===== src/rtl/ex_mem_resolve.sv =====
// -----------------------------------------------------------------------------
// ex_mem_resolve
//
// Consumer side of the execute stage in the 16-bit pipeline. It registers EX
// results into the EX/MEM latch and owns the architectural N/Z/V flag
// register, which is fed back to EX as flagsOut. It resolves B/JAL/JR using
// the registered flags and the EX target address, and it issues a one-cycle
// PC redirect. Wrong-path slots are squashed by a flush counter. HLT is
// latched as a sticky halt.
//
// Ports:
//   clk, rst            clock, asynchronous active-high reset
//   valid_in            EX holds a real instruction
//   stall               MEM back-pressure; every register holds
//   pc, instr           PC and encoding of the EX instruction
//   aluResult           EX ALU result
//   targetAddr          EX branch/jump target
//   flags, flagEn       EX flags {N,Z,V} and per-bit write mask (bit0 = V)
//   reg2In, dstIn       store data, destination register
//   regWrIn, memWrIn, memRdIn   control bits from decode
//   flagsOut            architectural flag register, back to EX
//   redirect            one-cycle redirect pulse to fetch
//   redirectPC          redirect target
//   flush               high while wrong-path slots are still being squashed
//   mem_*               EX/MEM latch contents
//   halted              sticky halt
// -----------------------------------------------------------------------------
module ex_mem_resolve #(
    parameter int unsigned FLUSH_CYCLES = 2,
    parameter logic [3:0]  OP_B         = 4'hC,
    parameter logic [3:0]  OP_JAL       = 4'hD,
    parameter logic [3:0]  OP_JR        = 4'hE,
    parameter logic [3:0]  OP_HLT       = 4'hF
) (
    input  logic        clk,
    input  logic        rst,
    input  logic        valid_in,
    input  logic        stall,
    input  logic [15:0] pc,
    input  logic [15:0] instr,
    input  logic [15:0] aluResult,
    input  logic [15:0] targetAddr,
    input  logic [2:0]  flags,
    input  logic [2:0]  flagEn,
    input  logic [15:0] reg2In,
    input  logic [3:0]  dstIn,
    input  logic        regWrIn,
    input  logic        memWrIn,
    input  logic        memRdIn,
    output logic [2:0]  flagsOut,
    output logic        redirect,
    output logic [15:0] redirectPC,
    output logic        flush,
    output logic        mem_valid,
    output logic [15:0] mem_instr,
    output logic [15:0] mem_result,
    output logic [15:0] mem_storeData,
    output logic [3:0]  mem_dst,
    output logic        mem_regWr,
    output logic        mem_memWr,
    output logic        mem_memRd,
    output logic        halted
);

    localparam logic [2:0] FLUSH_LOAD = 3'(FLUSH_CYCLES);

    // Branch condition evaluation against the flag register {N,Z,V}.
    function automatic logic cond_met(input logic [2:0] cond, input logic [2:0] f);
        logic n_s;
        logic z_s;
        logic v_s;
        logic res_s;
        n_s = f[2];
        z_s = f[1];
        v_s = f[0];
        case (cond)
            3'b000:  res_s = ~z_s;
            3'b001:  res_s = z_s;
            3'b010:  res_s = ~z_s & ~n_s;
            3'b011:  res_s = n_s;
            3'b100:  res_s = z_s | ~n_s;
            3'b101:  res_s = z_s | n_s;
            3'b110:  res_s = v_s;
            3'b111:  res_s = 1'b1;
            default: res_s = 1'b0;
        endcase
        return res_s;
    endfunction

    logic [3:0] opcode_s;
    logic       adv_s;
    logic       acc_s;
    logic       squash_s;
    logic       is_hlt_s;
    logic       is_jal_s;
    logic       xfer_s;
    logic       taken_s;
    logic [2:0] cnt_r;
    logic [2:0] cnt_next_s;
    logic [2:0] flags_next_s;

    // Decode, advance/accept qualification and control-transfer resolution.
    always_comb begin
        opcode_s = instr[15:12];
        adv_s    = ~stall;
        // Acceptance needs the squash window closed and no halt in effect.
        acc_s    = adv_s & valid_in & (cnt_r == 3'd0) & ~halted;
        // A squash consumes only real instructions. Bubbles leave the count alone.
        squash_s = adv_s & valid_in & (cnt_r != 3'd0);
        is_hlt_s = (opcode_s == OP_HLT);
        is_jal_s = (opcode_s == OP_JAL);
        if (opcode_s == OP_B) begin
            // Uses the pre-update flags, so a B never sees its own flag write.
            xfer_s = cond_met(instr[11:9], flagsOut);
        end else if ((opcode_s == OP_JAL) || (opcode_s == OP_JR)) begin
            xfer_s = 1'b1;
        end else begin
            xfer_s = 1'b0;
        end
        taken_s = acc_s & xfer_s;
    end

    // Next squash count: reload on a taken transfer, otherwise count squashed slots.
    always_comb begin
        if (taken_s) begin
            cnt_next_s = FLUSH_LOAD;
        end else if (squash_s) begin
            cnt_next_s = cnt_r - 3'd1;
        end else begin
            cnt_next_s = cnt_r;
        end
    end

    // Masked flag merge for an accepted instruction.
    always_comb begin
        if (acc_s) begin
            flags_next_s = (flagsOut & ~flagEn) | (flags & flagEn);
        end else begin
            flags_next_s = flagsOut;
        end
    end

    // Architectural state: flags, squash counter, redirect and halt.
    always_ff @(posedge clk or posedge rst) begin
        if (rst) begin
            flagsOut   <= 3'b000;
            cnt_r      <= 3'd0;
            flush      <= 1'b0;
            redirect   <= 1'b0;
            redirectPC <= 16'h0000;
            halted     <= 1'b0;
        end else begin
            flagsOut <= flags_next_s;
            cnt_r    <= cnt_next_s;
            flush    <= (cnt_next_s != 3'd0);
            // taken_s already implies !stall, so the pulse drops after one
            // cycle even when MEM stalls.
            redirect <= taken_s;
            if (taken_s) begin
                redirectPC <= targetAddr;
            end else begin
                redirectPC <= redirectPC;
            end
            if (acc_s && is_hlt_s) begin
                halted <= 1'b1;
            end else begin
                halted <= halted;
            end
        end
    end

    // EX/MEM latch. Data holds when no instruction is accepted, and control
    // bits are cleared so that a dropped slot has no side effects downstream.
    always_ff @(posedge clk or posedge rst) begin
        if (rst) begin
            mem_valid     <= 1'b0;
            mem_instr     <= 16'h0000;
            mem_result    <= 16'h0000;
            mem_storeData <= 16'h0000;
            mem_dst       <= 4'h0;
            mem_regWr     <= 1'b0;
            mem_memWr     <= 1'b0;
            mem_memRd     <= 1'b0;
        end else if (adv_s) begin
            mem_valid <= acc_s;
            if (acc_s) begin
                mem_instr     <= instr;
                mem_result    <= is_jal_s ? (pc + 16'd1) : aluResult;
                mem_storeData <= reg2In;
                mem_dst       <= dstIn;
                // HLT travels down the pipe as an inert marker.
                mem_regWr     <= regWrIn & ~is_hlt_s;
                mem_memWr     <= memWrIn & ~is_hlt_s;
                mem_memRd     <= memRdIn & ~is_hlt_s;
            end else begin
                mem_regWr <= 1'b0;
                mem_memWr <= 1'b0;
                mem_memRd <= 1'b0;
            end
        end else begin
            mem_valid <= mem_valid;
        end
    end

endmodule


===== config.mk =====
export PLATFORM = asap7
export DESIGN_NAME = ex_mem_resolve
export DESIGN_NICKNAME = d
export VERILOG_FILES = /design/src/rtl/ex_mem_resolve.sv
export SDC_FILE = /design/constraint.sdc
export NUM_CORES = 1
export LEC_CHECK = 0
export BUFFER_PORTS_ARGS = -buffer_cell BUFx3_ASAP7_75t_R
export CAP_MARGIN = 20
export CORE_ASPECT_RATIO = 1.5
export CORE_MARGIN = 1.2
export CORE_UTILIZATION = 40
export CORNER = BC
export DETAILED_ROUTE_END_ITERATION = 7
export HOLD_SLACK_MARGIN = 3.0
export PLACE_DENSITY_LB_ADDON = 0.15
export SLEW_MARGIN = 20
export SYNTH_ARGS = -nofsm -noshare
export SYNTH_HDL_FRONTEND = slang
export SYNTH_SLANG_ARGS = --single-unit
export TNS_END_PERCENT = 10

===== constraint.sdc =====
# times in ps, capacitances in fF
create_clock -name clk -period 180 [get_ports clk]
set_input_delay 27 -clock clk [delete_from_list [all_inputs] [get_ports clk]]
set_output_delay 27 -clock clk [all_outputs]
set_load 5 [all_outputs]

==> out/metrics.yaml, run 1 <==
holdPathStages: 4
start_util_pct: 40.7
clkPwrFrac_pct: 11.4
dp_hpwl_um: 1170
via_count: 5280
dieHeight_um: 17.4
wirelength_um: 1540
p_sw_share_pct: 39.5
ys_top_cells_by_area: "DFFASRHQNx1, OA21x2, AO21x1"
die_x_um: 12.4
critPathKind: "register to register"
leakage_nw: 50.6
postCtsSetupBuffers: 0
maxCapViolCount: 0
route.detailed.drc: 0
hp-class: "input port to register"
layout-drive-gt1-share_pct: 53.2
rr_worst_depth: 6
htreeDepth: 3
cp_data_arrival_time_ps: 209
grt_setup_unrepaired: "yes"
syn_area_um2: 60.1
netlist-cell-type-count: 29
start_kind: "register"
combPwrFrac_pct: 56.8
final_nets: 910
postSynthRegisterBits: 81
syn_inst: 420
portBuffers: 174
skew_ps: 2.76
antenna_cells: 0
setup_viol: 0
synth_largest_area_cell: "DFFASRHQNx1"
clk_pin_slew_ps: 18
core_area_um2: 148
grt_pass1_vias: 5306
grt_util_all_layers_pct: 8.75
p_per_area_nw_per_um2: 43100
ir_drop_uv: 13900
clockBufferDepth: 2
outcome: "finished, final reports clean"
hold_violations: 0
clock_latency_ps: 47
place_area_um2: 83.7
cts_buffers: 9
layout_commonest_cell: "BUFx3"
finalCritPeriodShare_pct: 97.9
cts_tree: "done"
endpoint_kind: "register"
final_cell_mix: "BUFx3, BUFx2, INVx1"
seqPwrFrac_pct: 31.8
overflow: 0
cp.required_ps: 213
gp_congestion: 0.556
grt_max_degree: 36
internal_power_mw: 2.46
period_needed_ps: 176
die_area_um2: 216
antenna_left: 0
fin_total_pwr_mw: 4.06
hold_ws_ps: 5.03
slew_viol_final: 0
crit_fanout: 16
cts.sinks: 81
cts_root_buf: "BUFx4"
ios: 175
drt_iter0_markers: 115
max_freq_ghz: 5.67
slew_headroom_pct: 80.0
fin_area_um2: 94.2
synthToLayoutAreaGrowth_pct: 56.8
worst_slew_pin_slew_ps: 64.0
synth_top_cell_area_share_pct: 51.1
dr.pass1.iters: 4
grt_pass1_wl_um: 2460
synth.yosys.warnings: 1
synth.avg_cell_area_um2: 0.143
seq_area_frac_synth_pct: 51.1
wl_per_cell_um: 1.66
p_sw_mw: 1.60
fp-row-count: 55
vias_per_cell: 5.69
-- area by class of cell --
| type | instances | area, µm² |
|---|---|---|
| multi-input cells | 228 | 23.7 |
| repair buffers | 325 | 27.3 |
| well taps | 110 | 3.21 |
| clock buffers | 13 | 1.57 |
| clock inverters | 3 | 0.262 |
| inverters | 87 | 3.89 |
| flip-flops and latches | 81 | 30.7 |
| tie cells | 81 | 3.54 |
| fillers | 795 | 53.3 |
-- logic make-up after synthesis --
| logic type | synth area share, % |
|---|---|
| compound gates | 26.3 |
| buf+inv | 9.58 |
| flops | 51.1 |
| simple gates | 10.3 |
| xor+xnor | 2.69 |
| other cells | 0.0728 |
-- registers in the layout, summed over array words and instances (netlist names) --
name           flops
mem_instr         16
halted             1
redirect           1
flush              1
flagsOut           3
mem_storeData     16
cnt_r              3
mem_result        16
mem_memWr          1
mem_valid          1
mem_dst            4
mem_memRd          1
redirectPC        16
mem_regWr          1
-- power groups by stage --
stage,registers [mW],logic (mW),clock network [mW]
after global placement,1.31,2.23,0
after detailed placement,1.32,2.25,0
after global routing,1.31,2.40,0.487
after CTS,1.29,2.32,0.468
after floorplan,1.31,1.54,0
final,1.29,2.31,0.463
-- path summary, 6_finish.rpt --
kind                                    start            end  slack [ps]
min in group asynchronous                 rst  redirectPC[1]          10
worst min-delay path            targetAddr[2]  redirectPC[2]           5
max in group asynchronous                 rst      mem_regWr         121
worst max register to register    flagsOut[2]  redirectPC[8]           4
worst max-delay path              flagsOut[2]  redirectPC[8]           4
worst min register to register  redirectPC[7]  redirectPC[7]          38
-- critical path: stages (launching register included) --
cell and delay (ps):
DFFASRHQNx1 50, INVx3 8, AND4x1 24, AOI211x1 7, AO221x2 32, BUFx6f 22
AOI22x1 13
-- cell usage after synthesis --
cell,n
NOR2x1,22
AND4x2,2
AO22x1,5
OA21x2,57
XNOR2x2,4
XOR2x1,1
DFFASRHQNx1,81
OAI21x1,3
OA211x2,6
AND4x1,4
AO21x1,55
AND3x1,8
BUFx6f,3
BUFx2,20
INVx3,2
AOI211x1,1
AO221x1,1
AND2x4,1
OR3x1,7
INVx1,85
XOR2x2,5
AOI21x1,7
AND2x2,5
NAND2x1,11
TIEHIx1,1
OR2x2,4
AND3x2,1
AOI22x1,16
NAND2x2,2
-- repair_timing --
action                                  4_1_cts  5_1_grt
endpoints found under the hold margin        74       11
hold buffers                                108       11
gates resized for setup                       0        2
endpoints found under the setup margin        0       18
-- stage by stage --
step                worst slack (ps)  std cells  utilization [%]  setup TNS (ps)
floorplan                      -20.0        500                -            -310
global placement                4.84        793             56.7               0
detailed placement              3.44        793             56.7               0
CTS                             2.45        917             63.3               0
global route                  -0.601        928             63.9          -0.902
finish                          3.77        928             63.9               0
-- per-layer routing --
metal	track usage, %	part of all wire, %	vias up	routed length [µm]
M7	0	0	-	0
M6	0	0	0	0
M1	-	-	2065	-
M2	17.2	33	2789	509
M3	18.4	50	321	778
M4	3.74	11	105	167
M5	3.38	5.6	0	86
Note: power is estimated with default switching activity, not from simulation.
==> run 2, diff against run 1 <==
- CORE_ASPECT_RATIO: 1.5 -> 1.4
==> run 2 against run 1 <==
Register-to-register slack worse by 3 ps. Fmax down 1.7%. Utilization down 1.2 points. Die area down 0.18%. Worst hold slack worse by 0.43 ps. Non-clock buffer count down 18. Clock power down 7.3%. First-iteration DRC count down 17%. Combinational power about the same. Via count down 2.3%. Cell area down 1.8%. Cell count down 2.6%. Largest cell class unchanged. Largest power group unchanged.
==> out/metrics.yaml, run 2 (synthesis gave the netlist of run 1 again) <==
ios: 175
vias_per_cell: 5.70
finalCritPeriodShare_pct: 99.6
wirelength_um: 1570
leakage_nw: 49.5
p_sw_share_pct: 39.5
portBuffers: 174
ir_drop_uv: 14700
start_util_pct: 40.7
grt_util_all_layers_pct: 8.98
slew_viol_final: 0
via_count: 5156
grt_setup_unrepaired: "yes"
route.detailed.drc: 0
wl_per_cell_um: 1.74
outcome: "finished, final reports clean"
synthToLayoutAreaGrowth_pct: 53.9
cts.sinks: 81
cts_buffers: 9
setup_viol: 0
hold_ws_ps: 4.60
antenna_left: 0
seqPwrFrac_pct: 32.3
die_x_um: 12.8
hold_violations: 0
endpoint_kind: "register"
maxCapViolCount: 0
antenna_cells: 0
gp_congestion: 0.541
clkPwrFrac_pct: 10.7
cts_tree: "done"
final_nets: 892
htreeDepth: 3
combPwrFrac_pct: 57.1
max_freq_ghz: 5.58
hp-class: "input port to register"
layout_commonest_cell: "BUFx3"
layout-drive-gt1-share_pct: 52.0
cp_data_arrival_time_ps: 211
tns_ps: 0
grt_pass1_vias: 5304
fp-row-count: 53
grt_pass1_wl_um: 2510
drt_iter0_markers: 95
critPathKind: "register to register"
period_needed_ps: 179
cp.required_ps: 212
p_per_area_nw_per_um2: 43500
dr.pass1.iters: 3
die_area_um2: 216
start_kind: "register"
overflow: 0
final_cell_mix: "BUFx3, BUFx2, INVx1"
clk_pin_slew_ps: 19
dp_hpwl_um: 1200
cts_root_buf: "BUFx4"
internal_power_mw: 2.43
grt_max_degree: 33
dieHeight_um: 16.9
slew_headroom_pct: 77.8
p_sw_mw: 1.59
skew_ps: 3.75
core_area_um2: 148
crit_fanout: 16
clock_latency_ps: 48
clockBufferDepth: 2
worst_slew_pin_slew_ps: 71.0
[run 2: changes by cell type in the layout (fill, tap and decap cells not counted), moves of 2 or more]
| cell | before | now |
|---|---|---|
| BUFx2 | 120 | 104 |
| INVx3 | 2 | 4 |
| BUFx8 | 2 | 0 |
| INVx4 | 3 | 0 |
[run 2: power groups by stage]
stage	Clock [mW]	Sequential, mW	Combinational (mW)
finish	0.429	1.30	2.30
global route	0.454	1.31	2.39
CTS	0.436	1.30	2.31
detailed placement	0	1.32	2.25
global placement	0	1.31	2.23
floorplan	0	1.31	1.54
[run 2: metrics by stage]
| stage | power [mW] | cell area (µm²) | instances | util [%] | setup WS, ps |
|---|---|---|---|---|---|
| floorplan | 2.85 | 63.8 | 500 | - | -20.0 |
| global placement | 3.55 | 83.3 | 787 | 56.5 | 5.34 |
| detailed placement | 3.57 | 83.3 | 787 | 56.5 | 2.34 |
| CTS | 4.04 | 91.6 | 893 | 62.1 | 1.10 |
| global route | 4.16 | 92.5 | 904 | 62.7 | -3.32 |
| finish | 4.02 | 92.5 | 904 | 62.7 | 0.809 |
[run 2: layout make-up]
| type | instances | area [µm²] |
|---|---|---|
| Inverter | 87 | 3.89 |
| Sequential cell | 81 | 30.7 |
| Clock inverter | 2 | 0.146 |
| Tap cell | 106 | 3.09 |
| Clock buffer | 12 | 1.46 |
| Tie cell | 81 | 3.54 |
| Multi-Input combinational cell | 228 | 23.8 |
| Timing Repair Buffer | 307 | 25.9 |
| Fill cell | 792 | 55.1 |
[run 2: worst max-delay path, cell delays in order (launching register included)]
cell,delay (ps)
DFFASRHQNx1,50
INVx3,8
AND4x1,24
AOI211x1,8
AO221x2,31
BUFx6f,22
AOI22x1,14
[run 2: final timing paths]
path	slack (ps)	cells after the start	from	end
min in group asynchronous	5	3	rst	redirect
worst max-delay path	0.8	6	flagsOut[2]	redirectPC[1]
worst min register to register	39	1	redirectPC[0]	redirectPC[0]
max in group asynchronous	119	4	rst	mem_instr[7]
worst min-delay path	5	4	targetAddr[9]	redirectPC[9]
worst max register to register	0.8	6	flagsOut[2]	redirectPC[1]
[run 2: layer usage]
layer / wire length (µm) / GRT usage (%) / part of all wire, % / up-vias
M2: 529 / 17.6 / 34 / 2722
M3: 817 / 19.5 / 52 / 319
M4: 156 / 3.66 / 9.9 / 88
M7: 0 / 0 / 0 / -
M1: - / - / - / 2027
M6: 0 / 0 / 0 / 0
M5: 71 / 2.94 / 4.5 / 0
[run 2: timing repair]
| action | CTS | global route |
|---|---|---|
| setup endpoints to repair | 0 | 18 |
| hold endpoints to repair | 81 | 11 |
| hold buffers | 92 | 11 |
| resized for setup | 0 | 2 |
| setup buffers | 0 | 0 |
==> run 3, diff against run 2 <==
- clock period: 180 -> 230 ps (I/O delays scaled with it)
==> run 3 against run 2 <==
Largest power group unchanged. Critical path type unchanged. Sequential share of layout area rose by 1.8 points. Combinational power fell by 23%. Cell area fell by 5.2%. Critical endpoint is now mem_result[15]. Highest routed layer unchanged. Setup slack improved by 15 ps.
==> out/metrics.yaml, run 3 (synthesis gave the netlist of run 1 again) <==
via_count: 4957
r2r_setup_slack_ps: 16
clk_pin_slew_ps: 18
hp-class: "input port to register"
hold_ws_ps: 6.00
combPwrFrac_pct: 57.1
dp_hpwl_um: 1140
clockBufferDepth: 2
grt_max_degree: 52
setup_viol: 0
dp.cells: 770
seqPwrFrac_pct: 32.8
htreeDepth: 3
endpoint_kind: "register"
outcome: "finished, final reports clean"
dieHeight_um: 16.9
vias_per_cell: 5.82
overflow: 0
layout-drive-gt1-share_pct: 48.1
maxCapViolCount: 0
cpLargestDelayFamily: "simple AND/OR/NAND/NOR gates"
grt_pass1_wl_um: 2400
period_needed_ps: 214
p_sw_mw: 1.24
tns_ps: 0
die_x_um: 12.8
slew_headroom_pct: 72.2
final_util_pct: 59.4
dr.pass1.iters: 4
clkPwrFrac_pct: 10.0
slew_viol_final: 0
post_cts_resized: 0
wl_per_cell_um: 1.75
route.detailed.drc: 0
cts_tree: "done"
wl_m3_um: 753
worst_slew_pin_slew_ps: 88.9
postCtsSetupBuffers: 0
ir_drop_uv: 10700
cp.required_ps: 264
core_area_um2: 148
grt_util_all_layers_pct: 8.54
cp_cell_sequence: "AND3x1, AND2x2, NAND2x1, OA21x2"
antenna_left: 0
fillers: 819
ios: 175
drt_iter0_markers: 85
die_area_um2: 216
internal_power_mw: 1.84
p_per_area_nw_per_um2: 35100
leakage_nw: 45.2
wirelength_um: 1490
grt_pass1_vias: 5027
cts_root_buf: "BUFx4"
post-place-ws_ps: 20.6
portBuffers: 174
critPathKind: "register to register"
final_cell_mix: "BUFx3, INVx1, DFFASRHQNx1, TIEHIx1, BUFx2"
start_kind: "register"
p_sw_share_pct: 40.3
cp_slowest_cell: "DFFASRHQNx1"
cts.sinks: 81
fin_ws_ps: 16.2
synthToLayoutAreaGrowth_pct: 45.9
cp_data_arrival_time_ps: 247
gp_congestion: 0.545
crit_fanout: 25
hold_violations: 0
antenna_cells: 0
slowest_delay_ps: 54
wl_m4_um: 141
final_cell_count_no_fill: 852
cp.buffers_inverters: 0
skew_ps: 3.21
layout_commonest_cell: "BUFx3"
grt_setup_unrepaired: "no"
cts_buffers: 9
start_util_pct: 40.7
fp-row-count: 53
clock_latency_ps: 47
max_freq_ghz: 4.68
finalCritPeriodShare_pct: 93.0
final_nets: 838
wl_m2_um: 519
-- run 3: cell types whose count changed in the layout (fill, tap and decap cells not counted), sizes merged --
cell  delta
BUF     -54
INV      +2
-- run 3: per-stage QoR --
stage | cell area (µm²) | total power [mW]
after floorplan | 63.6 | 2.22
after global placement | 81.4 | 2.74
after detailed placement | 81.4 | 2.76
after CTS | 87.7 | 3.10
after global routing | 87.7 | 3.19
final | 87.7 | 3.08
-- run 3: area by class of cell --
class / instances / area [µm²] / share of cell area (%)
Tie cell: 81 / 3.54 / 4.04
Multi-Input combinational cell: 228 / 23.6 / 26.9
Inverter: 87 / 3.88 / 4.42
Clock buffer: 12 / 1.14 / 1.30
Clock inverter: 4 / 0.350 / 0.399
Timing Repair Buffer: 253 / 21.4 / 24.4
Sequential cell: 81 / 30.7 / 35.0
Tap cell: 106 / 3.09 / 3.52
-- run 3: timing repair --
action                                  CTS  global route
endpoints found under the hold margin    67             0
endpoints found under the setup margin    0             0
hold buffers                             66             0
-- run 3: final timing paths --
| kind | start | to | cells after the start |
|---|---|---|---|
| hold / removal | pc[15] | mem_result[15] | 3 |
| hold reg to reg | redirectPC[4] | redirectPC[4] | 1 |
| setup reg to reg | cnt_r[2] | mem_result[15] | 4 |
| max in group asynchronous | rst | redirectPC[3] | 4 |
| min in group asynchronous | rst | mem_storeData[10] | 3 |
| setup / recovery | cnt_r[2] | mem_result[15] | 4 |
-- run 3: power groups by stage --
stage | Clock, mW | Combinational [mW] | Sequential (mW)
global placement | 0 | 1.72 | 1.02
floorplan | 0 | 1.20 | 1.02
finish | 0.309 | 1.76 | 1.01
CTS | 0.315 | 1.77 | 1.01
global route | 0.329 | 1.83 | 1.02
detailed placement | 0 | 1.73 | 1.03
-- run 3: worst reg2reg max path, stage delays in order (launching register included) --
cell and delay (ps):
DFFASRHQNx1 54, AND3x1 31, AND2x2 44, NAND2x1 46, OA21x2 26
-- run 3: layer usage --
layer | part of all wire, % | global-route usage [%]
M7 | 0 | 0
M6 | 0 | 0
M4 | 9.5 | 3.30
M5 | 5.1 | 3.11
M3 | 51 | 18.2
M2 | 35 | 17.1
